Note: the PDK is modified. The flow below ran on ASAP7 with modified .lib files, in which the cells' delays, pin capacitances and power were randomly rescaled. The results are therefore not those of the original ASAP7. The other PDK files (.lef, .gds, wire RC) are unchanged.

$ cat config.mk
export PLATFORM = asap7
export DESIGN_NAME = cp0_exc_ctrl_flat
export DESIGN_NICKNAME = d
export VERILOG_FILES = /design/src/rtl/cp0_exc_ctrl_if.sv /design/src/rtl/cp0_exc_ctrl.sv /design/src/flat_wrapper.sv
export SDC_FILE = /design/constraint.sdc
export NUM_CORES = 1
export LEC_CHECK = 0
export BUFFER_PORTS_ARGS = -buffer_cell BUFx2_ASAP7_75t_R
export CAP_MARGIN = 20
export CORE_ASPECT_RATIO = 1.25
export CORE_UTILIZATION = 25
export CORNER = TC
export CTS_BUF_LIST = BUFx16f_ASAP7_75t_R
export DETAILED_ROUTE_END_ITERATION = 10
export PLACE_DENSITY_LB_ADDON = 0.1
export SYNTH_ARGS = -nofsm -noshare
export SYNTH_HDL_FRONTEND = slang
export SYNTH_SLANG_ARGS = --single-unit
export TC_NLDM_LIB_FILES = /design/modified/asap7sc7p5t_AO_RVT_TT_nldm_211120.lib /design/modified/asap7sc7p5t_INVBUF_RVT_TT_nldm_220122.lib /design/modified/asap7sc7p5t_OA_RVT_TT_nldm_211120.lib /design/modified/asap7sc7p5t_SIMPLE_RVT_TT_nldm_211120.lib /design/modified/asap7sc7p5t_SEQ_RVT_TT_nldm_220123.lib
export TNS_END_PERCENT = 10
$ cat constraint.sdc
# times in ps, capacitances in fF
create_clock -name clk -period 470 [get_ports clk]
set_input_delay 94 -clock clk [delete_from_list [all_inputs] [get_ports clk]]
set_output_delay 94 -clock clk [all_outputs]
set_load 0.5 [all_outputs]
$ cat src/rtl/cp0_exc_ctrl_if.sv
// Pipeline <-> CP0 exception controller bundle: MTC0/MFC0 access, MEM exception info,
// interrupt lines, and the flush/redirect response with the architectural register views.
interface cp0_exc_ctrl_if;
  logic        inst_valid;
  logic        cp0_write_en;
  logic        cp0_read_en;
  logic [7:0]  cp0_addr;
  logic [31:0] cp0_write_data;
  logic [31:0] cp0_read_data;
  logic        exc_valid;
  logic [4:0]  exc_code;
  logic [31:0] exc_pc;
  logic        exc_in_delay;
  logic [31:0] exc_badvaddr;
  logic        eret;
  logic [5:0]  hw_int;
  logic        flush;
  logic        redirect_valid;
  logic [31:0] redirect_pc;
  logic [31:0] status_o;
  logic [31:0] cause_o;
  logic [31:0] epc_o;

  modport master (
    output inst_valid, cp0_write_en, cp0_read_en, cp0_addr, cp0_write_data,
    output exc_valid, exc_code, exc_pc, exc_in_delay, exc_badvaddr, eret, hw_int,
    input  cp0_read_data, flush, redirect_valid, redirect_pc, status_o, cause_o, epc_o
  );

  modport slave (
    input  inst_valid, cp0_write_en, cp0_read_en, cp0_addr, cp0_write_data,
    input  exc_valid, exc_code, exc_pc, exc_in_delay, exc_badvaddr, eret, hw_int,
    output cp0_read_data, flush, redirect_valid, redirect_pc, status_o, cause_o, epc_o
  );
endinterface

$ cat src/rtl/cp0_exc_ctrl.sv
// CP0 register file and exception/ERET/interrupt sequencer for the 5-stage core.
// Optional Count/Compare timer interrupt is enabled by defining CP0_TIMER_EN.
module cp0_exc_ctrl #(
  parameter logic [31:0] EXC_VECTOR   = 32'hBFC00380,
  parameter int unsigned DRAIN_CYCLES = 2
) (
  input logic           clk,
  input logic           rst_n,
  cp0_exc_ctrl_if.slave bus
);
  localparam logic [7:0]  ADDR_BADVADDR = 8'h40;
  localparam logic [7:0]  ADDR_COUNT    = 8'h48;
  localparam logic [7:0]  ADDR_COMPARE  = 8'h58;
  localparam logic [7:0]  ADDR_STATUS   = 8'h60;
  localparam logic [7:0]  ADDR_CAUSE    = 8'h68;
  localparam logic [7:0]  ADDR_EPC      = 8'h70;
  localparam logic [31:0] STATUS_RST    = 32'h0040_0000;
  localparam logic [31:0] STATUS_WMASK  = 32'h0000_FF03;
  localparam logic [31:0] CAUSE_WMASK   = 32'h0000_0300;

  typedef enum logic [1:0] {S_IDLE, S_FLUSH, S_DRAIN} state_t;

  state_t      state_q, state_d;
  logic [2:0]  drain_cnt_q, drain_cnt_d;
  logic [31:0] status_q, status_d;
  logic [31:0] cause_q, cause_d;
  logic [31:0] epc_q, epc_d;
  logic [31:0] badvaddr_q, badvaddr_d;
  logic        flush_q, flush_d;
  logic        redirect_valid_q, redirect_valid_d;
  logic [31:0] redirect_pc_q, redirect_pc_d;

  logic        idle_ok, int_pend;
  logic        take_int, take_exc, take_eret, take_mtc0;
  logic [4:0]  code_eff;
  logic        ti;
  logic [31:0] count_rd, compare_rd;
  logic [31:0] read_data;

  // Events are only honoured in IDLE; priority int > exception > ERET > MTC0.
  assign idle_ok   = (state_q == S_IDLE) && bus.inst_valid;
  assign int_pend  = status_q[0] & ~status_q[1] & (|(cause_q[15:8] & status_q[15:8]));
  assign take_int  = idle_ok && int_pend;
  assign take_exc  = idle_ok && !int_pend && bus.exc_valid;
  assign take_eret = idle_ok && !int_pend && !bus.exc_valid && bus.eret;
  assign take_mtc0 = idle_ok && !int_pend && !bus.exc_valid && !bus.eret && bus.cp0_write_en;
  assign code_eff  = take_int ? 5'h00 : bus.exc_code;

`ifdef CP0_TIMER_EN
  logic [31:0] count_q, count_d, compare_q, compare_d;
  logic        ti_q, ti_d, tick_q, tick_d;
  logic        wr_count, wr_compare;

  assign wr_count   = take_mtc0 && (bus.cp0_addr == ADDR_COUNT);
  assign wr_compare = take_mtc0 && (bus.cp0_addr == ADDR_COMPARE);

  always_comb begin
    tick_d    = ~tick_q;
    count_d   = count_q;
    compare_d = compare_q;
    ti_d      = ti_q;
    if (wr_count) begin
      count_d = bus.cp0_write_data;
    end else if (tick_q) begin
      count_d = count_q + 32'd1;
    end
    if (wr_compare) begin
      compare_d = bus.cp0_write_data;
    end
    // A Compare write acknowledges the timer and wins over a match in the same cycle.
    if (wr_compare) begin
      ti_d = 1'b0;
    end else if (tick_q && !wr_count && (compare_q != 32'd0) && (count_d == compare_q)) begin
      ti_d = 1'b1;
    end
  end

  always_ff @(posedge clk or negedge rst_n) begin
    if (!rst_n) begin
      count_q   <= 32'd0;
      compare_q <= 32'd0;
      ti_q      <= 1'b0;
      tick_q    <= 1'b0;
    end else begin
      count_q   <= count_d;
      compare_q <= compare_d;
      ti_q      <= ti_d;
      tick_q    <= tick_d;
    end
  end

  assign ti         = ti_d;
  assign count_rd   = count_q;
  assign compare_rd = compare_q;
`else
  assign ti         = 1'b0;
  assign count_rd   = 32'd0;
  assign compare_rd = 32'd0;
`endif

  always_comb begin
    state_d          = state_q;
    drain_cnt_d      = drain_cnt_q;
    flush_d          = 1'b0;
    redirect_valid_d = 1'b0;
    redirect_pc_d    = redirect_pc_q;
    status_d         = status_q;
    cause_d          = cause_q;
    epc_d            = epc_q;
    badvaddr_d       = badvaddr_q;

    if (take_mtc0) begin
      case (bus.cp0_addr)
        ADDR_STATUS: status_d = (status_q & ~STATUS_WMASK) | (bus.cp0_write_data & STATUS_WMASK);
        ADDR_CAUSE:  cause_d  = (cause_q & ~CAUSE_WMASK) | (bus.cp0_write_data & CAUSE_WMASK);
        ADDR_EPC:    epc_d    = bus.cp0_write_data;
        default:     ;
      endcase
    end

    case (state_q)
      S_IDLE: begin
        if (take_int || take_exc) begin
          state_d          = S_FLUSH;
          flush_d          = 1'b1;
          redirect_valid_d = 1'b1;
          redirect_pc_d    = EXC_VECTOR;
          // Nested entry keeps the original return point.
          if (!status_q[1]) begin
            epc_d       = bus.exc_in_delay ? (bus.exc_pc - 32'd4) : bus.exc_pc;
            cause_d[31] = bus.exc_in_delay;
          end
          cause_d[6:2] = code_eff;
          if (take_exc && ((bus.exc_code == 5'h04) || (bus.exc_code == 5'h05))) begin
            badvaddr_d = bus.exc_badvaddr;
          end
          status_d[1] = 1'b1;
        end else if (take_eret) begin
          state_d          = S_FLUSH;
          flush_d          = 1'b1;
          redirect_valid_d = 1'b1;
          redirect_pc_d    = epc_q;
          status_d[1]      = 1'b0;
        end
      end
      S_FLUSH: begin
        state_d     = S_DRAIN;
        drain_cnt_d = 3'(DRAIN_CYCLES);
      end
      S_DRAIN: begin
        if (drain_cnt_q <= 3'd1) begin
          state_d     = S_IDLE;
          drain_cnt_d = 3'd0;
        end else begin
          drain_cnt_d = drain_cnt_q - 3'd1;
        end
      end
      default: state_d = S_IDLE;
    endcase

    // Hardware pending bits track the lines every cycle; IP7 also carries the timer.
    cause_d[15:10] = {bus.hw_int[5] | ti, bus.hw_int[4:0]};
  end

  always_ff @(posedge clk or negedge rst_n) begin
    if (!rst_n) begin
      state_q          <= S_IDLE;
      drain_cnt_q      <= 3'd0;
      status_q         <= STATUS_RST;
      cause_q          <= 32'd0;
      epc_q            <= 32'd0;
      badvaddr_q       <= 32'd0;
      flush_q          <= 1'b0;
      redirect_valid_q <= 1'b0;
      redirect_pc_q    <= 32'd0;
    end else begin
      state_q          <= state_d;
      drain_cnt_q      <= drain_cnt_d;
      status_q         <= status_d;
      cause_q          <= cause_d;
      epc_q            <= epc_d;
      badvaddr_q       <= badvaddr_d;
      flush_q          <= flush_d;
      redirect_valid_q <= redirect_valid_d;
      redirect_pc_q    <= redirect_pc_d;
    end
  end

  always_comb begin
    read_data = 32'd0;
    if (bus.cp0_read_en) begin
      case (bus.cp0_addr)
        ADDR_BADVADDR: read_data = badvaddr_q;
        ADDR_COUNT:    read_data = count_rd;
        ADDR_COMPARE:  read_data = compare_rd;
        ADDR_STATUS:   read_data = status_q;
        ADDR_CAUSE:    read_data = cause_q;
        ADDR_EPC:      read_data = epc_q;
        default:       read_data = 32'd0;
      endcase
    end
  end

  assign bus.cp0_read_data  = read_data;
  assign bus.flush          = flush_q;
  assign bus.redirect_valid = redirect_valid_q;
  assign bus.redirect_pc    = redirect_pc_q;
  assign bus.status_o       = status_q;
  assign bus.cause_o        = cause_q;
  assign bus.epc_o          = epc_q;
endmodule

$ cat src/flat_wrapper.sv
// flat-port wrapper written by rule: the top's interface ports become plain ports
module cp0_exc_ctrl_flat 
#(
  parameter logic [31:0] EXC_VECTOR   = 32'hBFC00380,
  parameter int unsigned DRAIN_CYCLES = 2
)
  (clk, rst_n, bus_inst_valid, bus_cp0_write_en, bus_cp0_read_en, bus_cp0_addr, bus_cp0_write_data, bus_exc_valid, bus_exc_code, bus_exc_pc, bus_exc_in_delay, bus_exc_badvaddr, bus_eret, bus_hw_int, bus_cp0_read_data, bus_flush, bus_redirect_valid, bus_redirect_pc, bus_status_o, bus_cause_o, bus_epc_o);
  cp0_exc_ctrl_if bus_i ();
  input logic clk;
  input logic rst_n;
  input wire logic [$bits(bus_i.inst_valid)-1:0] bus_inst_valid;
  input wire logic [$bits(bus_i.cp0_write_en)-1:0] bus_cp0_write_en;
  input wire logic [$bits(bus_i.cp0_read_en)-1:0] bus_cp0_read_en;
  input wire logic [$bits(bus_i.cp0_addr)-1:0] bus_cp0_addr;
  input wire logic [$bits(bus_i.cp0_write_data)-1:0] bus_cp0_write_data;
  input wire logic [$bits(bus_i.exc_valid)-1:0] bus_exc_valid;
  input wire logic [$bits(bus_i.exc_code)-1:0] bus_exc_code;
  input wire logic [$bits(bus_i.exc_pc)-1:0] bus_exc_pc;
  input wire logic [$bits(bus_i.exc_in_delay)-1:0] bus_exc_in_delay;
  input wire logic [$bits(bus_i.exc_badvaddr)-1:0] bus_exc_badvaddr;
  input wire logic [$bits(bus_i.eret)-1:0] bus_eret;
  input wire logic [$bits(bus_i.hw_int)-1:0] bus_hw_int;
  output wire logic [$bits(bus_i.cp0_read_data)-1:0] bus_cp0_read_data;
  output wire logic [$bits(bus_i.flush)-1:0] bus_flush;
  output wire logic [$bits(bus_i.redirect_valid)-1:0] bus_redirect_valid;
  output wire logic [$bits(bus_i.redirect_pc)-1:0] bus_redirect_pc;
  output wire logic [$bits(bus_i.status_o)-1:0] bus_status_o;
  output wire logic [$bits(bus_i.cause_o)-1:0] bus_cause_o;
  output wire logic [$bits(bus_i.epc_o)-1:0] bus_epc_o;
  assign bus_i.inst_valid = bus_inst_valid;
  assign bus_i.cp0_write_en = bus_cp0_write_en;
  assign bus_i.cp0_read_en = bus_cp0_read_en;
  assign bus_i.cp0_addr = bus_cp0_addr;
  assign bus_i.cp0_write_data = bus_cp0_write_data;
  assign bus_i.exc_valid = bus_exc_valid;
  assign bus_i.exc_code = bus_exc_code;
  assign bus_i.exc_pc = bus_exc_pc;
  assign bus_i.exc_in_delay = bus_exc_in_delay;
  assign bus_i.exc_badvaddr = bus_exc_badvaddr;
  assign bus_i.eret = bus_eret;
  assign bus_i.hw_int = bus_hw_int;
  assign bus_cp0_read_data = bus_i.cp0_read_data;
  assign bus_flush = bus_i.flush;
  assign bus_redirect_valid = bus_i.redirect_valid;
  assign bus_redirect_pc = bus_i.redirect_pc;
  assign bus_status_o = bus_i.status_o;
  assign bus_cause_o = bus_i.cause_o;
  assign bus_epc_o = bus_i.epc_o;
  cp0_exc_ctrl #(.EXC_VECTOR(EXC_VECTOR), .DRAIN_CYCLES(DRAIN_CYCLES)) u_core (.clk(clk), .rst_n(rst_n), .bus(bus_i));
endmodule
$ cat asap7_excerpts/config.mk
# From asap7/config.mk (excerpt)
# A value set with ?= is a default, which the design's own settings replace.
export DONT_USE_CELLS          = *x1p*_ASAP7* *xp*_ASAP7*
export DONT_USE_CELLS          += SDF* ICG*
export MIN_ROUTING_LAYER       ?= M2
export MIN_CLK_ROUTING_LAYER   ?= M4
export MAX_ROUTING_LAYER       ?= M7
$ cat asap7_excerpts/tech.lef
# From asap7/lef/asap7_tech_1x_201209.lef (excerpt)
LAYER M2
  TYPE ROUTING ;
  DIRECTION HORIZONTAL ;
  WIDTH 0.018 ;
  PITCH 0.045 0.036 ;
END M2
LAYER M3
  TYPE ROUTING ;
  DIRECTION VERTICAL ;
  PITCH 0.036 ;
  WIDTH 0.018 ;
END M3
LAYER M4
  TYPE ROUTING ;
  DIRECTION HORIZONTAL ;
  PITCH 0.048 ;
  WIDTH 0.024 ;
END M4
LAYER M5
  TYPE ROUTING ;
  DIRECTION VERTICAL ;
  PITCH 0.048 ;
  WIDTH 0.024 ;
END M5
LAYER M6
  TYPE ROUTING ;
  DIRECTION HORIZONTAL ;
  PITCH 0.064 ;
  WIDTH 0.032 ;
END M6
LAYER M7
  TYPE ROUTING ;
  DIRECTION VERTICAL ;
  PITCH 0.064 ;
  WIDTH 0.032 ;
  TYPE ROUTING ;
  DIRECTION VERTICAL ;
END M7
# From asap7/lef/asap7sc7p5t_28_R_1x_220121a.lef (excerpt)
SITE asap7sc7p5t
  CLASS CORE ;
  SIZE 0.054 BY 0.270 ;
END asap7sc7p5t
$ cat asap7_excerpts/setRC.tcl
# From asap7/setRC.tcl (excerpt)
# kohm/um and fF/um, for estimates until the routed wires are extracted.
set_layer_rc -layer M2 -resistance 4.62311E-02 -capacitance 1.84542E-01
set_layer_rc -layer M3 -resistance 3.63251E-02 -capacitance 1.53955E-01
set_layer_rc -layer M4 -resistance 2.03083E-02 -capacitance 1.89434E-01
set_layer_rc -layer M5 -resistance 1.93005E-02 -capacitance 1.71593E-01
set_layer_rc -layer M6 -resistance 1.18619E-02 -capacitance 1.76146E-01
set_layer_rc -layer M7 -resistance 1.25311E-02 -capacitance 1.47030E-01
set_wire_rc -signal -resistance 3.23151E-02 -capacitance 1.73323E-01
set_wire_rc -clock -resistance 5.13971E-02 -capacitance 1.44549E-01
$ cat asap7_excerpts/modified/cells.lib
/* modified .lib (not the original values) */
/* An excerpt, not the whole library; the values are the modified ones that the flow read. Cells:
   for some kinds of gate, the type with the most total area after synthesis (run 1). It also covers
   part of the worst setup path after synthesis (run 1). Some of that path's arcs have their delay
   table, with only the index points near the path's slews and loads. Where several tables fit an
   arc's edges, the slowest sets its delay; tables that set no delay on this path are left out.
   Further tables are examples, with their first few index points only. Units and nominal
   conditions, the same in each file, are given once. Everything else is left out. */
/* /design/modified/asap7sc7p5t_AO_RVT_TT_nldm_211120.lib (modified) */
library (asap7sc7p5t_AO_RVT_TT_nldm_211120) {
  delay_model : table_lookup;
  capacitive_load_unit (1,ff);
  leakage_power_unit : "1pW";
  time_unit : "1ps";
  voltage_unit : "1V";
  input_threshold_pct_fall : 50;
  input_threshold_pct_rise : 50;
  nom_voltage : 0.7;
  output_threshold_pct_fall : 50;
  output_threshold_pct_rise : 50;
  slew_lower_threshold_pct_fall : 10;
  slew_lower_threshold_pct_rise : 10;
  slew_upper_threshold_pct_fall : 90;
  slew_upper_threshold_pct_rise : 90;
  lu_table_template (delay_template_7x7_x1) {
    variable_1 : input_net_transition;
    variable_2 : total_output_net_capacitance;
  }
  cell (AO21x1_ASAP7_75t_R) {
    area : 0.08748;
    leakage_power () {
      value : 65.5198;
    }
    pin (Y) {
      direction : output;
      function : "(A1 * A2) + (B)";
      timing () {
        related_pin : "A1";
        timing_sense : positive_unate;
        timing_type : combinational;
        cell_rise (delay_template_7x7_x1) {
          index_1 ("5, 10");
          index_2 ("0.72, 1.44");
          values ( \
            "18.6796, 22.346", \
            "19.9208, 23.5854" \
          );
        }
      }
    }
    pin (A1) {
      direction : input;
      capacitance : 0.650549;
      rise_capacitance : 0.650549;
      fall_capacitance : 0.64055;
    }
    pin (A2) {
      direction : input;
      capacitance : 0.666923;
      rise_capacitance : 0.666923;
      fall_capacitance : 0.666444;
    }
    pin (B) {
      direction : input;
      capacitance : 0.667762;
      rise_capacitance : 0.660477;
      fall_capacitance : 0.667762;
    }
  }
}
/* /design/modified/asap7sc7p5t_INVBUF_RVT_TT_nldm_220122.lib (modified) */
library (asap7sc7p5t_INVBUF_RVT_TT_nldm_211120) {
  lu_table_template (delay_template_7x7_x1) {
    variable_1 : input_net_transition;
    variable_2 : total_output_net_capacitance;
  }
  power_lut_template (power_template_7x7_x1) {
    variable_1 : input_transition_time;
    variable_2 : total_output_net_capacitance;
  }
  cell (BUFx2_ASAP7_75t_R) {
    area : 0.0729;
    leakage_power () {
      value : 92.7697;
    }
    pin (Y) {
      direction : output;
      function : "A";
      timing () {
        related_pin : "A";
        timing_sense : positive_unate;
        timing_type : combinational;
        cell_fall (delay_template_7x7_x1) {
          index_1 ("10, 20, 40");
          index_2 ("1.44, 2.88, 5.76, 11.52, 23.04, 46.08");
          values ( \
            "14.7126, 16.954, 20.7963, 27.8618, 41.6365, 69.0043", \
            "17.399, 19.5779, 23.3713, 30.5112, 44.2792, 71.6986", \
            "22.098, 24.3978, 28.2552, 35.3491, 49.0558, 76.4069" \
          );
        }
      }
      internal_power () {
        related_pin : "A";
        rise_power (power_template_7x7_x1) {
          index_1 ("5, 10, 20");
          index_2 ("1.44, 2.88");
          values ( \
            "0.189434, 0.198493", \
            "0.185461, 0.193768", \
            "0.177191, 0.182494" \
          );
        }
      }
    }
    pin (A) {
      direction : input;
      capacitance : 0.683877;
      rise_capacitance : 0.683877;
      fall_capacitance : 0.683814;
    }
  }
  cell (INVx1_ASAP7_75t_R) {
    area : 0.04374;
    leakage_power () {
      value : 36.8343;
    }
    pin (Y) {
      direction : output;
      function : "!A";
      timing () {
        related_pin : "A";
        timing_sense : negative_unate;
        timing_type : combinational;
        cell_fall (delay_template_7x7_x1) {
          index_1 ("5, 10");
          index_2 ("0.72, 1.44");
          values ( \
            "3.84332, 5.37358", \
            "4.93633, 6.50214" \
          );
        }
      }
    }
    pin (A) {
      direction : input;
      capacitance : 0.564134;
      rise_capacitance : 0.564134;
      fall_capacitance : 0.563879;
    }
  }
}
/* /design/modified/asap7sc7p5t_OA_RVT_TT_nldm_211120.lib (modified) */
library (asap7sc7p5t_OA_RVT_TT_nldm_211120) {
  lu_table_template (delay_template_7x7_x1) {
    variable_1 : input_net_transition;
    variable_2 : total_output_net_capacitance;
  }
  power_lut_template (power_template_7x7_x1) {
    variable_1 : input_transition_time;
    variable_2 : total_output_net_capacitance;
  }
  cell (OA21x2_ASAP7_75t_R) {
    area : 0.10206;
    leakage_power () {
      value : 62.2377;
    }
    pin (Y) {
      direction : output;
      function : "(A1 * B) + (A2 * B)";
      timing () {
        related_pin : "A1";
        timing_sense : positive_unate;
        timing_type : combinational;
        cell_rise (delay_template_7x7_x1) {
          index_1 ("10, 20, 40");
          index_2 ("1.44, 2.88, 5.76");
          values ( \
            "24.1302, 28.0628, 34.8846", \
            "27.6625, 31.5354, 38.3691", \
            "33.6201, 37.5768, 44.3922" \
          );
        }
      }
      internal_power () {
        related_pin : "B";
        when : "(!A1 * A2)";
        rise_power (power_template_7x7_x1) {
          index_1 ("5, 10, 20");
          index_2 ("1.44, 2.88");
          values ( \
            "0.190512, 0.199718", \
            "0.18645, 0.195379", \
            "0.18186, 0.185994" \
          );
        }
      }
    }
    pin (A1) {
      direction : input;
      capacitance : 0.63234;
      rise_capacitance : 0.623745;
      fall_capacitance : 0.63234;
    }
    pin (A2) {
      direction : input;
      capacitance : 0.666776;
      rise_capacitance : 0.665673;
      fall_capacitance : 0.666776;
    }
    pin (B) {
      direction : input;
      capacitance : 0.652826;
      rise_capacitance : 0.652826;
      fall_capacitance : 0.644227;
    }
  }
  cell (OAI22x1_ASAP7_75t_R) {
    area : 0.1458;
    pin (Y) {
      direction : output;
      function : "(!A1 * !A2) + (!B1 * !B2)";
      timing () {
        related_pin : "B1";
        timing_sense : negative_unate;
        timing_type : combinational;
        when : "(A1 * A2 * !B2)";
        cell_rise (delay_template_7x7_x1) {
          index_1 ("20, 40");
          index_2 ("0.72, 1.44");
          values ( \
            "17.1966, 20.3117", \
            "21.4775, 25.162" \
          );
        }
      }
    }
    pin (A1) {
      direction : input;
      capacitance : 1.22011;
      rise_capacitance : 1.20181;
      fall_capacitance : 1.22011;
    }
    pin (A2) {
      direction : input;
      capacitance : 1.37735;
      rise_capacitance : 1.37735;
      fall_capacitance : 1.37517;
    }
    pin (B1) {
      direction : input;
      capacitance : 1.11577;
      rise_capacitance : 1.11386;
      fall_capacitance : 1.11577;
    }
    pin (B2) {
      direction : input;
      capacitance : 1.27884;
      rise_capacitance : 1.27884;
      fall_capacitance : 1.26118;
    }
  }
}
/* /design/modified/asap7sc7p5t_SIMPLE_RVT_TT_nldm_211120.lib (modified) */
library (asap7sc7p5t_SIMPLE_RVT_TT_nldm_211120) {
  lu_table_template (delay_template_7x7_x1) {
    variable_1 : input_net_transition;
    variable_2 : total_output_net_capacitance;
  }
  cell (AND2x2_ASAP7_75t_R) {
    area : 0.08748;
    leakage_power () {
      value : 85.378;
    }
    pin (Y) {
      direction : output;
      function : "(A * B)";
      timing () {
        related_pin : "A";
        timing_sense : positive_unate;
        timing_type : combinational;
        cell_rise (delay_template_7x7_x1) {
          index_1 ("5, 10, 20");
          index_2 ("1.44, 2.88, 5.76");
          values ( \
            "21.5838, 25.5638, 32.4787", \
            "22.9292, 26.8972, 33.8388", \
            "25.4934, 29.4546, 36.3784" \
          );
        }
      }
    }
    pin (A) {
      direction : input;
      capacitance : 0.497826;
      rise_capacitance : 0.497826;
      fall_capacitance : 0.484206;
    }
    pin (B) {
      direction : input;
      capacitance : 0.542112;
      rise_capacitance : 0.541806;
      fall_capacitance : 0.542112;
    }
  }
  cell (MAJx2_ASAP7_75t_R) {
    area : 0.13122;
    leakage_power () {
      value : 98.3205;
    }
    pin (Y) {
      direction : output;
      function : "(A * B) + (A * C) + (B * C)";
      timing () {
        related_pin : "A";
        timing_sense : positive_unate;
        timing_type : combinational;
        cell_rise (delay_template_7x7_x1) {
          index_1 ("5, 10, 20");
          index_2 ("1.44, 2.88, 5.76");
          values ( \
            "15.0465, 17.7164, 22.2498", \
            "16.0707, 18.7354, 23.2685", \
            "18.3167, 20.9709, 25.5035" \
          );
        }
      }
    }
    pin (A) {
      direction : input;
      capacitance : 0.675308;
      rise_capacitance : 0.674897;
      fall_capacitance : 0.675308;
    }
    pin (B) {
      direction : input;
      capacitance : 1.27431;
      rise_capacitance : 1.26421;
      fall_capacitance : 1.27431;
    }
    pin (C) {
      direction : input;
      capacitance : 1.08368;
      rise_capacitance : 1.08368;
      fall_capacitance : 1.08274;
    }
  }
  cell (NAND2x1_ASAP7_75t_R) {
    area : 0.08748;
    leakage_power () {
      value : 47.4425;
    }
    pin (Y) {
      direction : output;
      function : "(!A) + (!B)";
      timing () {
        related_pin : "A";
        timing_sense : negative_unate;
        timing_type : combinational;
        cell_rise (delay_template_7x7_x1) {
          index_1 ("5, 10");
          index_2 ("0.72, 1.44");
          values ( \
            "7.36774, 9.47232", \
            "8.58567, 10.7593" \
          );
        }
      }
    }
    pin (A) {
      direction : input;
      capacitance : 1.16842;
      rise_capacitance : 1.16842;
      fall_capacitance : 1.12569;
    }
    pin (B) {
      direction : input;
      capacitance : 1.16859;
      rise_capacitance : 1.16683;
      fall_capacitance : 1.16859;
    }
  }
  cell (NOR2x1_ASAP7_75t_R) {
    area : 0.08748;
    leakage_power () {
      value : 63.1884;
    }
    pin (Y) {
      direction : output;
      function : "(!A * !B)";
      timing () {
        related_pin : "A";
        timing_sense : negative_unate;
        timing_type : combinational;
        cell_rise (delay_template_7x7_x1) {
          index_1 ("5, 10, 20");
          index_2 ("0.72, 1.44");
          values ( \
            "5.88756, 7.66735", \
            "6.84139, 8.63524", \
            "8.3558, 10.3519" \
          );
        }
      }
    }
    pin (A) {
      direction : input;
      capacitance : 0.991346;
      rise_capacitance : 0.954106;
      fall_capacitance : 0.991346;
    }
    pin (B) {
      direction : input;
      capacitance : 1.00701;
      rise_capacitance : 1.00701;
      fall_capacitance : 1.00456;
    }
  }
  cell (OR3x1_ASAP7_75t_R) {
    area : 0.08748;
    leakage_power () {
      value : 35.5631;
    }
    pin (Y) {
      direction : output;
      function : "(A) + (B) + (C)";
    }
    pin (A) {
      direction : input;
      capacitance : 0.65066;
      rise_capacitance : 0.65066;
      fall_capacitance : 0.648353;
    }
    pin (B) {
      direction : input;
      capacitance : 0.608368;
      rise_capacitance : 0.595917;
      fall_capacitance : 0.608368;
    }
    pin (C) {
      direction : input;
      capacitance : 0.608683;
      rise_capacitance : 0.59507;
      fall_capacitance : 0.608683;
    }
  }
  cell (OR4x1_ASAP7_75t_R) {
    area : 0.10206;
    pin (Y) {
      direction : output;
      function : "(A) + (B) + (C) + (D)";
      timing () {
        related_pin : "D";
        timing_sense : positive_unate;
        timing_type : combinational;
        cell_fall (delay_template_7x7_x1) {
          index_1 ("10, 20");
          index_2 ("2.88, 5.76, 11.52");
          values ( \
            "44.4734, 54.6416, 72.7711", \
            "46.2073, 56.369, 74.5016" \
          );
        }
      }
    }
    pin (A) {
      direction : input;
      capacitance : 0.655793;
      rise_capacitance : 0.655793;
      fall_capacitance : 0.651748;
    }
    pin (B) {
      direction : input;
      capacitance : 0.60704;
      rise_capacitance : 0.595181;
      fall_capacitance : 0.60704;
    }
    pin (C) {
      direction : input;
      capacitance : 0.602555;
      rise_capacitance : 0.590732;
      fall_capacitance : 0.602555;
    }
    pin (D) {
      direction : input;
      capacitance : 0.623955;
      rise_capacitance : 0.610271;
      fall_capacitance : 0.623955;
    }
  }
  cell (OR5x1_ASAP7_75t_R) {
    area : 0.11664;
    pin (Y) {
      direction : output;
      function : "(A) + (B) + (C) + (D) + (E)";
      timing () {
        related_pin : "D";
        timing_sense : positive_unate;
        timing_type : combinational;
        cell_fall (delay_template_7x7_x1) {
          index_1 ("5, 10");
          index_2 ("0.72, 1.44");
          values ( \
            "41.1155, 45.2746", \
            "42.1598, 46.34" \
          );
        }
      }
    }
    pin (A) {
      direction : input;
      capacitance : 0.568327;
      rise_capacitance : 0.568327;
      fall_capacitance : 0.566827;
    }
    pin (B) {
      direction : input;
      capacitance : 0.516634;
      rise_capacitance : 0.503972;
      fall_capacitance : 0.516634;
    }
    pin (C) {
      direction : input;
      capacitance : 0.514807;
      rise_capacitance : 0.501781;
      fall_capacitance : 0.514807;
    }
    pin (D) {
      direction : input;
      capacitance : 0.5155;
      rise_capacitance : 0.502745;
      fall_capacitance : 0.5155;
    }
    pin (E) {
      direction : input;
      capacitance : 0.556538;
      rise_capacitance : 0.54286;
      fall_capacitance : 0.556538;
    }
  }
  cell (TIEHIx1_ASAP7_75t_R) {
    area : 0.04374;
    leakage_power () {
      value : 0.675161;
    }
    pin (H) {
      direction : output;
      function : "1";
    }
  }
  cell (XOR2x2_ASAP7_75t_R) {
    area : 0.16038;
    leakage_power () {
      value : 141.184;
    }
    pin (Y) {
      direction : output;
      function : "(A * !B) + (!A * B)";
      timing () {
        related_pin : "A";
        timing_sense : positive_unate;
        timing_type : combinational;
        when : "!B";
        cell_rise (delay_template_7x7_x1) {
          index_1 ("5, 10, 20");
          index_2 ("1.44, 2.88, 5.76");
          values ( \
            "19.2618, 22.5285, 28.1271", \
            "20.2705, 23.5349, 29.1334", \
            "22.1408, 25.39, 30.969" \
          );
        }
      }
    }
    pin (A) {
      direction : input;
      capacitance : 0.911629;
      rise_capacitance : 0.830756;
      fall_capacitance : 0.911629;
    }
    pin (B) {
      direction : input;
      capacitance : 0.962311;
      rise_capacitance : 0.962311;
      fall_capacitance : 0.954694;
    }
  }
}
/* /design/modified/asap7sc7p5t_SEQ_RVT_TT_nldm_220123.lib (modified) */
library (asap7sc7p5t_SEQ_RVT_TT_nldm_220123) {
  lu_table_template (delay_template_7x7) {
    variable_1 : input_net_transition;
    variable_2 : total_output_net_capacitance;
  }
  power_lut_template (passive_power_template_7x1) {
    variable_1 : input_transition_time;
  }
  cell (DFFASRHQNx1_ASAP7_75t_R) {
    area : 0.37908;
    leakage_power () {
      value : 164.476;
    }
    pin (QN) {
      direction : output;
      function : "IQN";
      timing () {
        related_pin : "CLK";
        timing_sense : non_unate;
        timing_type : rising_edge;
        cell_rise (delay_template_7x7) {
          index_1 ("5, 10");
          index_2 ("0.72, 1.44");
          values ( \
            "51.286, 56.4726", \
            "53.0107, 58.1956" \
          );
        }
      }
    }
    pin (CLK) {
      direction : input;
      capacitance : 0.439754;
      rise_capacitance : 0.439754;
      fall_capacitance : 0.438041;
      internal_power () {
        when : "(!D * !RESETN * !SETN * !QN)";
        rise_power (passive_power_template_7x1) {
          index_1 ("5, 10");
          values ( \
            "0.296386, 0.29316" \
          );
        }
      }
    }
    pin (D) {
      direction : input;
      capacitance : 0.533595;
      rise_capacitance : 0.533595;
      fall_capacitance : 0.530817;
    }
    pin (RESETN) {
      direction : input;
      capacitance : 0.7028;
      rise_capacitance : 0.7028;
      fall_capacitance : 0.700458;
    }
    pin (SETN) {
      direction : input;
      capacitance : 1.02548;
      rise_capacitance : 1.02338;
      fall_capacitance : 1.02548;
    }
    ff (IQN,IQNN) {
      clear : "!SETN";
      clocked_on : "CLK";
      next_state : "!D";
      preset : "!RESETN";
    }
  }
}
# results with the modified .lib
== The excerpt's cells in the synthesized netlist (run 1) ==
Cells by type
  DFFASRHQNx1: count 126, area of all instances 47.764 um^2
  BUFx2: count 82, area of all instances 5.978 um^2
  OA21x2: count 55, area of all instances 5.613 um^2
  INVx1: count 127, area of all instances 5.555 um^2
  NAND2x1: count 43, area of all instances 3.762 um^2
  AO21x1: count 42, area of all instances 3.674 um^2
  NOR2x1: count 38, area of all instances 3.324 um^2
  OAI22x1: count 14, area of all instances 2.041 um^2
  OR3x1: count 22, area of all instances 1.925 um^2
  AND2x2: count 20, area of all instances 1.750 um^2
  XOR2x2: count 10, area of all instances 1.604 um^2
  OR4x1: count 10, area of all instances 1.021 um^2
  OR5x1: count 6, area of all instances 0.700 um^2
  MAJx2: count 1, area of all instances 0.131 um^2
  TIEHIx1: count 1, area of all instances 0.044 um^2
  other types (26): count 159, area of all instances 20.718 um^2
  all cells: count 756, area of all instances 105.603 um^2

== Slew, load and delay along the worst setup path after synthesis (run 1) ==
No wires, ideal clock.
Launch
  kind: input to output
  input arrival: 94.0 ps
Arcs
  INVx1: timing arc A->Y, transitions rise->fall, slew at the input 0.0 ps, fanout 1, load 0.52 fF, arc delay 2.3 ps
  OR5x1: timing arc D->Y, transitions fall->fall, slew at the input 2.9 ps, fanout 1, load 0.68 fF, arc delay 40.5 ps
  BUFx2: timing arc A->Y, transitions fall->fall, slew at the input 14.6 ps, fanout 7, load 5.59 fF, arc delay 21.8 ps
  OR4x1: timing arc D->Y, transitions fall->fall, slew at the input 16.9 ps, fanout 5, load 3.15 fF, arc delay 46.6 ps
  BUFx2: timing arc A->Y, transitions fall->fall, slew at the input 28.1 ps, fanout 10, load 6.89 fF, arc delay 26.7 ps
  BUFx2: timing arc A->Y, transitions fall->fall, slew at the input 20.2 ps, fanout 10, load 11.94 fF, arc delay 31.0 ps
  OAI22x1: timing arc B1->Y, transitions fall->rise, slew at the input 32.0 ps, fanout 1, load 0.62 fF, arc delay 19.3 ps
  OA21x2: timing arc A1->Y, transitions rise->rise, slew at the input 26.0 ps, fanout 1, load 0.50 fF, arc delay 26.9 ps
End of the path
  arrival time: 309.2 ps
  data required time: 376.0 ps
  path slack: 66.8 ps

# results with the modified .lib
==> impl_metrics.toml, run 1 <==
[critical_path]
end_kind = "output port"
path_max_fanout = 18
required_ps = 376
cp_slowest_cell = "OR3x1"
worstSetupPathType = "input port to output port"
crit_chain = "BUFx2 > INVx1 > OR5x1 > OR3x1 > BUFx6f > OA22x2 > NOR2x1 > BUFx2"
cp.buffers_inverters = 4
worst_ep_arrival_time_ps = 360
worst_path_largest_cell_delay_ps = 69
crit_path_start_kind = "input port"
cp_top_family = "simple AND/OR/NAND/NOR gates"
crit_path_frequent_cell = "BUFx2"

[floorplanning]
io_pins = 285
die-area_um2 = 509
start_util_pct = 25.4
rows = 84
die_y_um = 25.0
core_region_area_um2 = 415
dieWidth_um = 20.4

[synthesis]
synth_compound_area_share_pct = 25.8
yosysWarnings = 1
synth_top_area_share_pct = 45.2
synth-simple-area-share_pct = 14.7
synth_area_leader_cell = "DFFASRHQNx1"
synth_most_common_cell = "INVx1"
ys.flop_type = "DFFASRHQNx1"
synth_common_cells = "127 x INVx1, 126 x DFFASRHQNx1, 82 x BUFx2"
synthXorXnorAreaFrac_pct = 2.91
avgSynthCellArea_um2 = 0.140
ys_top_cells_by_area = "DFFASRHQNx1 45%, BUFx2 5.7%, OA21x2 5.3%, INVx1 5.3%, NAND2x1 3.6%"
synth_comb_area_leader = "compound AO/OA/AOI/OAI gates"
ys_types = 41
async_reset_ff_share_pct = 100
synth_fa_ha_area_share_pct = 0.124
ys_seq_area_share_pct = 45.2
ys_seq_elements = 126
synth_area_um2 = 106
netlist_instances = 756

[hold_path]
min_path_type = "input port to flop"

[global_route]
grt_max_degree = 56
grt-ovfl-total = 0
track_usage_pct = 8.52
grt_pass1_vias = 8108
grt_pass1_wl_um = 5120

[detailed_routing]
drc_errors = 0
drtPass1Iterations = 6
wl_m3_um = 1650
drt-m2-wl_um = 1460
dr_wl_m4_um = 307
ant_nets = 0
finalWirelength_um = 3600
via_per_inst = 6.60
vias = 8597
wl_per_cell_um = 2.76
drt_iter0_markers = 128

[clocking]
clockBufferDepth = 2
path_clk_slew_ps = 9
postCtsSetupBuffers = 0
clockRootBuffer = "BUFx16f"
numCtsBuffers = 17
ctsHoldBuffers = 0
clk_latency_ps = 49
cts.sinks = 126
h-tree-depth = 4
cts_tree = "built"
ctsResizeCount = 0

[run_status]
status = "complete, no violations"

[place]
hpwl_um = 2810
portBuffers = 244
gp_congestion = 0.571

[sta]
slew_violations = 0
relSlewSlack_pct = 49.1
skew_ps = 6.42
finalSetupViolCount = 0
rsz0062_at_grt = "false"
fmax_mhz = 2200
max_slew.worst_pin.slew_ps = 163
period_share_pct = 96.6
finalSetupTns_ps = 0
period_minus_slack_ps = 454
hold_viol_final = 0

[finish]
drive_gt1_share_pct = 39.2
syn2layout_area_growth_pct = 30.7
fin_nets = 1245
final_core_util_pct = 33.2
diodes = 0

[run]
cap_violations = 0

[power_and_ir_drop]
powerDensity_nw_per_um2 = 11300
p_leak_uw = 0.0607
vdd_drop_max_uv = 4140
power breakdown:
group	leakage (uW)	total [uW]	internal [uW]	switching, uW
clock network	0.00665	448	283	165
logic	0.0409	495	281	213
registers	0.0132	612	507	105
stage by stage:
step,cell area (um2),setup slack [ps],hold slack [ps],std cells,power [uW]
floorplan,113,66.8,60.2,920,938
global placement,132,33.8,62.2,1271,1120
detailed placement,132,32.3,62.1,1271,1120
CTS,138,32.1,42.2,1303,1570
global route,138,13.8,43.4,1303,1610
finish,138,15.9,46.7,1303,1550
path summary, 6_finish.rpt:
kind                                            start                         end  slack, ps  cells past startpoint
min reg2reg                u_core.bus.redirect_pc[27]  u_core.bus.redirect_pc[27]         62                      1
min in group asynchronous                       rst_n       u_core.badvaddr_q[26]         49                      1
max reg2reg                   u_core.bus.status_o[14]      u_core.bus.status_o[1]         74                      6
max                                   bus_cp0_addr[6]       bus_cp0_read_data[29]         16                      8
max in group asynchronous                       rst_n       u_core.bus.cause_o[5]        306                      2
min                                     bus_hw_int[1]      u_core.bus.cause_o[11]         47                      1
per-layer routing:
layer | GRT usage, % | vias up | share of wire, %
M2 | 19.1 | 4860 | 40
M1 | - | 3093 | -
M6 | 0 | 0 | 0
M4 | 3.03 | 156 | 8.5
M5 | 3.51 | 2 | 5.2
M7 | 0 | - | 0
M3 | 16.2 | 486 | 46
cells by family after synthesis:
family | after synthesis
other cells | 2
buf+inv | 211
xor+xnor | 19
fa+ha+maj | 1
simple gates | 168
flops | 126
compound gates | 229
final cells by class:
type	instances	area, um2
Tie cell	166	7.26
Clock buffer	17	5.45
Sequential cell	126	47.8
Inverter	127	5.55
Timing Repair Buffer	267	20.0
Multi-Input combinational cell	417	46.0
Clock inverter	15	1.02
Tap cell	168	4.90
Fill cell	2146	277
sequential cells by signal (all words and copies together), names as in the netlist:
register	count
u_core.badvaddr_q	32
u_core.bus.cause_o	14
u_core.bus.epc_o	32
u_core.bus.flush	1
u_core.bus.redirect_pc	32
u_core.bus.status_o	10
u_core.drain_cnt_q	3
u_core.state_q	2
layout by cell type, fill, tap and decap left out, types with 5 or more instances in the layout:
master / synthesis / final
OR4x1: 10 / 10
OA22x2: 14 / 14
OR2x2: 6 / 6
NOR2x1: 38 / 38
TIELOx1: 1 / 39
XNOR2x2: 7 / 7
OA21x2: 55 / 55
AND3x1: 12 / 12
OR5x1: 6 / 6
OA222x2: 9 / 9
AO32x1: 6 / 6
BUFx2: 82 / 243
INVx2: 0 / 8
TIEHIx1: 1 / 127
XOR2x2: 10 / 10
OA211x2: 19 / 19
OAI21x1: 10 / 10
BUFx16f: 0 / 17
AND2x2: 20 / 20
INVx1: 127 / 128
AOI21x1: 14 / 14
OR3x1: 22 / 22
OAI22x1: 14 / 14
AOI22x1: 12 / 12
BUFx3: 1 / 20
AO21x1: 42 / 42
AO221x1: 5 / 5
AO22x1: 22 / 22
DFFASRHQNx1: 126 / 126
NAND2x1: 43 / 43
worst reg2reg max path: stages, from the launching register on:
cell and delay (ps):
DFFASRHQNx1 71, OA22x2 37, AND4x1 52, OA211x2 74, AND2x2 77, AO21x1 42
AO21x1 22
Note: power is estimated with default switching activity, not from simulation.
==> run 2: changes to the inputs <==
==> constraint.sdc (replaced) <==
# times in ps, capacitances in fF
create_clock -name clk -period 470 [get_ports clk]
set_input_delay 23.5 -clock clk [delete_from_list [all_inputs] [get_ports clk]]
set_output_delay 23.5 -clock clk [all_outputs]
set_load 0.5 [all_outputs]
# results with the modified .lib
==> run 2 against run 1 <==
Net effect:
- cell count rose by 5.3%
- utilization rose by 1.2 points
- die area is the same
==> impl_metrics.toml, run 2 (synthesis results as in run 1) <==
[clocking]
clockRootBuffer = "BUFx16f"
h-tree-depth = 4
clockBufferDepth = 2
path_clk_slew_ps = 8
numCtsBuffers = 17
clk_latency_ps = 49
cts.sinks = 126
cts_tree = "built"
ctsResizeCount = 0

[floorplanning]
rows = 84
core_region_area_um2 = 415
start_util_pct = 25.4
dieWidth_um = 20.4
die-area_um2 = 509
io_pins = 285
die_y_um = 25.0

[power_and_ir_drop]
powerDensity_nw_per_um2 = 10900
p_leak_uw = 0.0633
vdd_drop_max_uv = 4020

[detailed_routing]
drc_errors = 0
ant_nets = 0
wl_per_cell_um = 2.64
drt-m2-wl_um = 1480
vias = 8932
wl_m3_um = 1660
drt_iter0_markers = 167
dr_wl_m4_um = 302
finalWirelength_um = 3620
drtPass1Iterations = 3
via_per_inst = 6.51

[sta]
max_slew.worst_pin.slew_ps = 148
finalSetupViolCount = 0
hold_viol_final = 0
timing.hold.ws_ps = 3.64
finalSetupTns_ps = 0
skew_ps = 6.55
fmax_mhz = 2670
period_minus_slack_ps = 374
rsz0062_at_grt = "false"
slew_violations = 0
period_share_pct = 79.6
relSlewSlack_pct = 53.7

[critical_path]
end_kind = "flop"
cp.buffers_inverters = 0
timing.rr.start = "u_core.bus.status_o[8]"
path_max_fanout = 28
cp_slowest_cell = "AND2x2"
crit_path_start_kind = "flop"
required_ps = 493
crit_chain = "OA22x2 > AND4x1 > NOR2x1 > OAI21x1 > AND2x2 > AO22x1"
worst_ep_arrival_time_ps = 397
cp_top_family = "simple AND/OR/NAND/NOR gates"
crit_path_start = "u_core.bus.status_o[8]"
worstSetupPathType = "flop to flop"
worst_path_largest_cell_delay_ps = 86

[hold_path]
hold_path_startpoint = "bus_cp0_write_data[19]"
min_path_type = "input port to flop"

[place]
portBuffers = 244
dpl_cell_area_um2 = 131
gp_congestion = 0.567
hpwl_um = 2760

[global_route]
grt_pass1_wl_um = 5170
track_usage_pct = 8.59
grt_max_degree = 57
grt-ovfl-total = 0
grt_pass1_vias = 8438

[finish]
drive_gt1_share_pct = 42.3
fin_area_um2 = 143
multi_input_area_um2 = 46.0
fillers = 2109
syn2layout_area_growth_pct = 35.3
layout_commonest_cell = "BUFx2"
fin_nets = 1314
diodes = 0
layout_common_cells = "320 x BUFx2, 133 x INVx1, 127 x TIEHIx1"
seq_area_um2 = 47.8
final_core_util_pct = 34.4

[run_status]
status = "complete, no violations"

[run]
cap_violations = 0
-- run 2: cell types whose count changed in the layout (fill, tap and decap cells not counted) --
cell	before	now
INVx4	3	0
BUFx6f	4	1
BUFx2	243	320
BUFx3	20	14
INVx3	2	4
INVx1	128	133
INVx5	1	0
BUFx24	0	1
INVx2	8	5
-- run 2: through the flow --
stage	setup slack (ps)	cells	total power, uW
global route	81.4	1372	1610
detailed placement	103	1263	1110
global placement	105	1262	1110
finish	96.1	1372	1550
CTS	101	1372	1570
floorplan	151	920	938
-- run 2: power by group --
group          leakage [uW]  internal (uW)  total [uW]  switching [uW]
logic                0.0436            289         505             216
clock network       0.00643            279         438             159
registers            0.0132            507         612             104
total                0.0633           1070        1550             479
-- run 2: cell type report --
| type | count | area share [%] |
|---|---|---|
| Tie cell | 166 | 5.08 |
| Tap cell | 168 | 3.43 |
| Clock inverter | 15 | 0.592 |
| Sequential cell | 126 | 33.4 |
| Multi-Input combinational cell | 417 | 32.2 |
| Timing Repair Buffer | 336 | 17.6 |
| Clock buffer | 17 | 3.82 |
| Inverter | 127 | 3.89 |
-- run 2: what timing repair did --
item / 4_1_cts / 5_1_grt
endpoints found under the hold margin: 92 / 0
hold buffers: 77 / 0
setup endpoints to repair: 0 / 0
setup buffers: 0 / 0
-- run 2: routing by layer --
layer | up-vias | track usage (%)
M6 | 0 | 0
M5 | 4 | 3.27
M3 | 527 | 16.2
M2 | 5018 | 19.7
M7 | - | 0
M4 | 154 | 3.01
M1 | 3229 | -
-- run 2: worst paths after layout --
path | slack [ps] | depth (start not counted) | to
worst min register to register | 63 | 1 | u_core.bus.redirect_pc[22]
max in group asynchronous | 410 | 4 | u_core.bus.redirect_pc[3]
min in group asynchronous | 11 | 4 | u_core.bus.epc_o[19]
worst max-delay path | 96 | 6 | u_core.bus.redirect_pc[5]
worst min-delay path | 4 | 2 | u_core.bus.epc_o[19]
worst max register to register | 96 | 6 | u_core.bus.redirect_pc[5]
-- run 2: worst reg2reg max path, stage by stage (launching register included) --
cell and delay (ps):
DFFASRHQNx1 68, OA22x2 33, AND4x1 52, NOR2x1 21, OAI21x1 36, AND2x2 86, AO22x1 52
==> run 3: changes to the inputs <==
Clock period 470 ps to 360 ps, I/O delays scaled along.
# results with the modified .lib
==> run 3 against run 2 <==
Net effect:
- cell area is 2.8% higher
- sequential cell count unchanged
- die area did not move
- non-clock buffer count up 46
- global-route usage increased by 0.065 points
- cell count increased by 3.4%
- sequential share of layout area shrank 0.90 points
- clock power increased by 34%
- largest cell class unchanged
==> impl_metrics.toml, run 3 (synthesis results as in run 1) <==
[critical_path]
end_kind = "flop"
cp_slowest_cell = "DFFASRHQNx1"
r2r_slack_ps = 11
cp.buffers_inverters = 2
required_ps = 384
path_max_fanout = 26
worst_path_largest_cell_delay_ps = 62
crit_path_start_kind = "flop"
crit_path_frequent_cell = "BUFx3"
worstSetupPathType = "flop to flop"
worst_ep_arrival_time_ps = 373
crit_chain = "OA22x2 > AND4x1 > OA211x2 > BUFx3 > AND2x2 > BUFx3 > AO21x1"
cp_top_family = "compound AO/OA/AOI/OAI gates"

[sta]
skew_ps = 6.48
finalSetupTns_ps = 0
max_slew.worst_pin.slew_ps = 155
hold_viol_final = 0
rsz0062_at_grt = "false"
period_share_pct = 97.0
finalSetupViolCount = 0
period_minus_slack_ps = 349
fmax_mhz = 2860
slew_violations = 0
relSlewSlack_pct = 51.7

[finish]
layout_commonest_cell = "BUFx2"
drive_gt1_share_pct = 44.7
final_core_util_pct = 35.4
diodes = 0
syn2layout_area_growth_pct = 39.1
layout_common_cells = "344 x BUFx2, 129 x INVx1, 127 x TIEHIx1"
fin_nets = 1360

[detailed_routing]
vias = 9120
wl_m3_um = 1660
drt-m2-wl_um = 1460
finalWirelength_um = 3640
via_per_inst = 6.43
ant_nets = 0
dr_wl_m4_um = 326
drtPass1Iterations = 5
wl_per_cell_um = 2.57
drc_errors = 0
drt_iter0_markers = 158

[clocking]
clk_latency_ps = 48
path_clk_slew_ps = 8
ctsResizeCount = 0
cts.sinks = 126
numCtsBuffers = 17
ctsHoldBuffers = 101
cts_tree = "built"
clockRootBuffer = "BUFx16f"
clockBufferDepth = 2
postCtsSetupBuffers = 0
h-tree-depth = 4

[place]
gp_congestion = 0.574
hpwl_um = 2820
portBuffers = 244

[floorplanning]
dieWidth_um = 20.4
core_region_area_um2 = 415
die_y_um = 25.0
io_pins = 285
start_util_pct = 25.4
die-area_um2 = 509
rows = 84

[hold_path]
min_path_type = "input port to async pin"

[power_and_ir_drop]
combPwrFrac_pct = 33.0
p_clk_share_pct = 28.2
p_switching_uw = 642
vdd_drop_max_uv = 5530
p_leak_uw = 0.0680
swShare_pct = 31.0
p_int_uw = 1430
powerDensity_nw_per_um2 = 14100
power.share.sequential_pct = 38.8

[global_route]
grt_pass1_vias = 8694
grt_max_degree = 51
grt-ovfl-total = 0
grt_pass1_wl_um = 5220
track_usage_pct = 8.66

[run]
cap_violations = 0

[run_status]
status = "complete, no violations"
run 3: path summary, 6_finish.rpt:
kind,start,end,cells after the start
max,u_core.bus.cause_o[8],u_core.bus.status_o[12],7
max in group asynchronous,rst_n,u_core.bus.status_o[10],4
min reg2reg,u_core.drain_cnt_q[2],u_core.drain_cnt_q[2],1
min in group clk,bus_cp0_write_data[16],u_core.bus.epc_o[16],4
max reg2reg,u_core.bus.cause_o[8],u_core.bus.status_o[12],7
min,rst_n,u_core.bus.epc_o[7],3
run 3: power groups by stage:
stage | combinational (uW) | sequential (uW) | clock, uW
2_1_floorplan | 446 | 778 | 0
3_3_place_gp | 666 | 811 | 0
3_5_place_dp | 669 | 809 | 0
4_1_cts | 692 | 805 | 591
5_1_grt | 721 | 814 | 606
6_report | 684 | 803 | 585
run 3: metrics by stage:
| step | hold slack (ps) | std cells | setup slack [ps] | total power [uW] | area (um2) |
|---|---|---|---|---|---|
| 2_1_floorplan | -3.16 | 920 | 41.0 | 1220 | 113 |
| 3_3_place_gp | 20.2 | 1285 | 18.6 | 1480 | 133 |
| 3_5_place_dp | 19.6 | 1285 | 15.0 | 1480 | 133 |
| 4_1_cts | 0.501 | 1418 | 9.78 | 2090 | 147 |
| 5_1_grt | 2.95 | 1418 | 0.117 | 2140 | 147 |
| 6_report | 2.85 | 1418 | 10.6 | 2070 | 147 |
run 3: final cells by class:
class | instances | area [um2]
timing repair buffer | 382 | 28.9
clock inverter | 15 | 1.02
multi-input combinational | 417 | 46.0
clock buffer | 17 | 5.45
inverter | 127 | 5.55
tap | 168 | 4.90
tie | 166 | 7.26
fill | 2240 | 268
sequential | 126 | 47.8
run 3: tightest hold or removal path: stages:
cell,delay (ps)
BUFx2,10
BUFx2,11
BUFx3,27
run 3: metal layers:
layer / GRT usage [%] / part of all wire (%) / vias up
M1: - / - / 3322
M2: 19.2 / 40 / 5085
M3: 16.5 / 46 / 541
M4: 3.32 / 9.0 / 172
M5: 3.63 / 5.5 / 0
M6: 0 / 0 / 0
M7: 0 / 0 / -
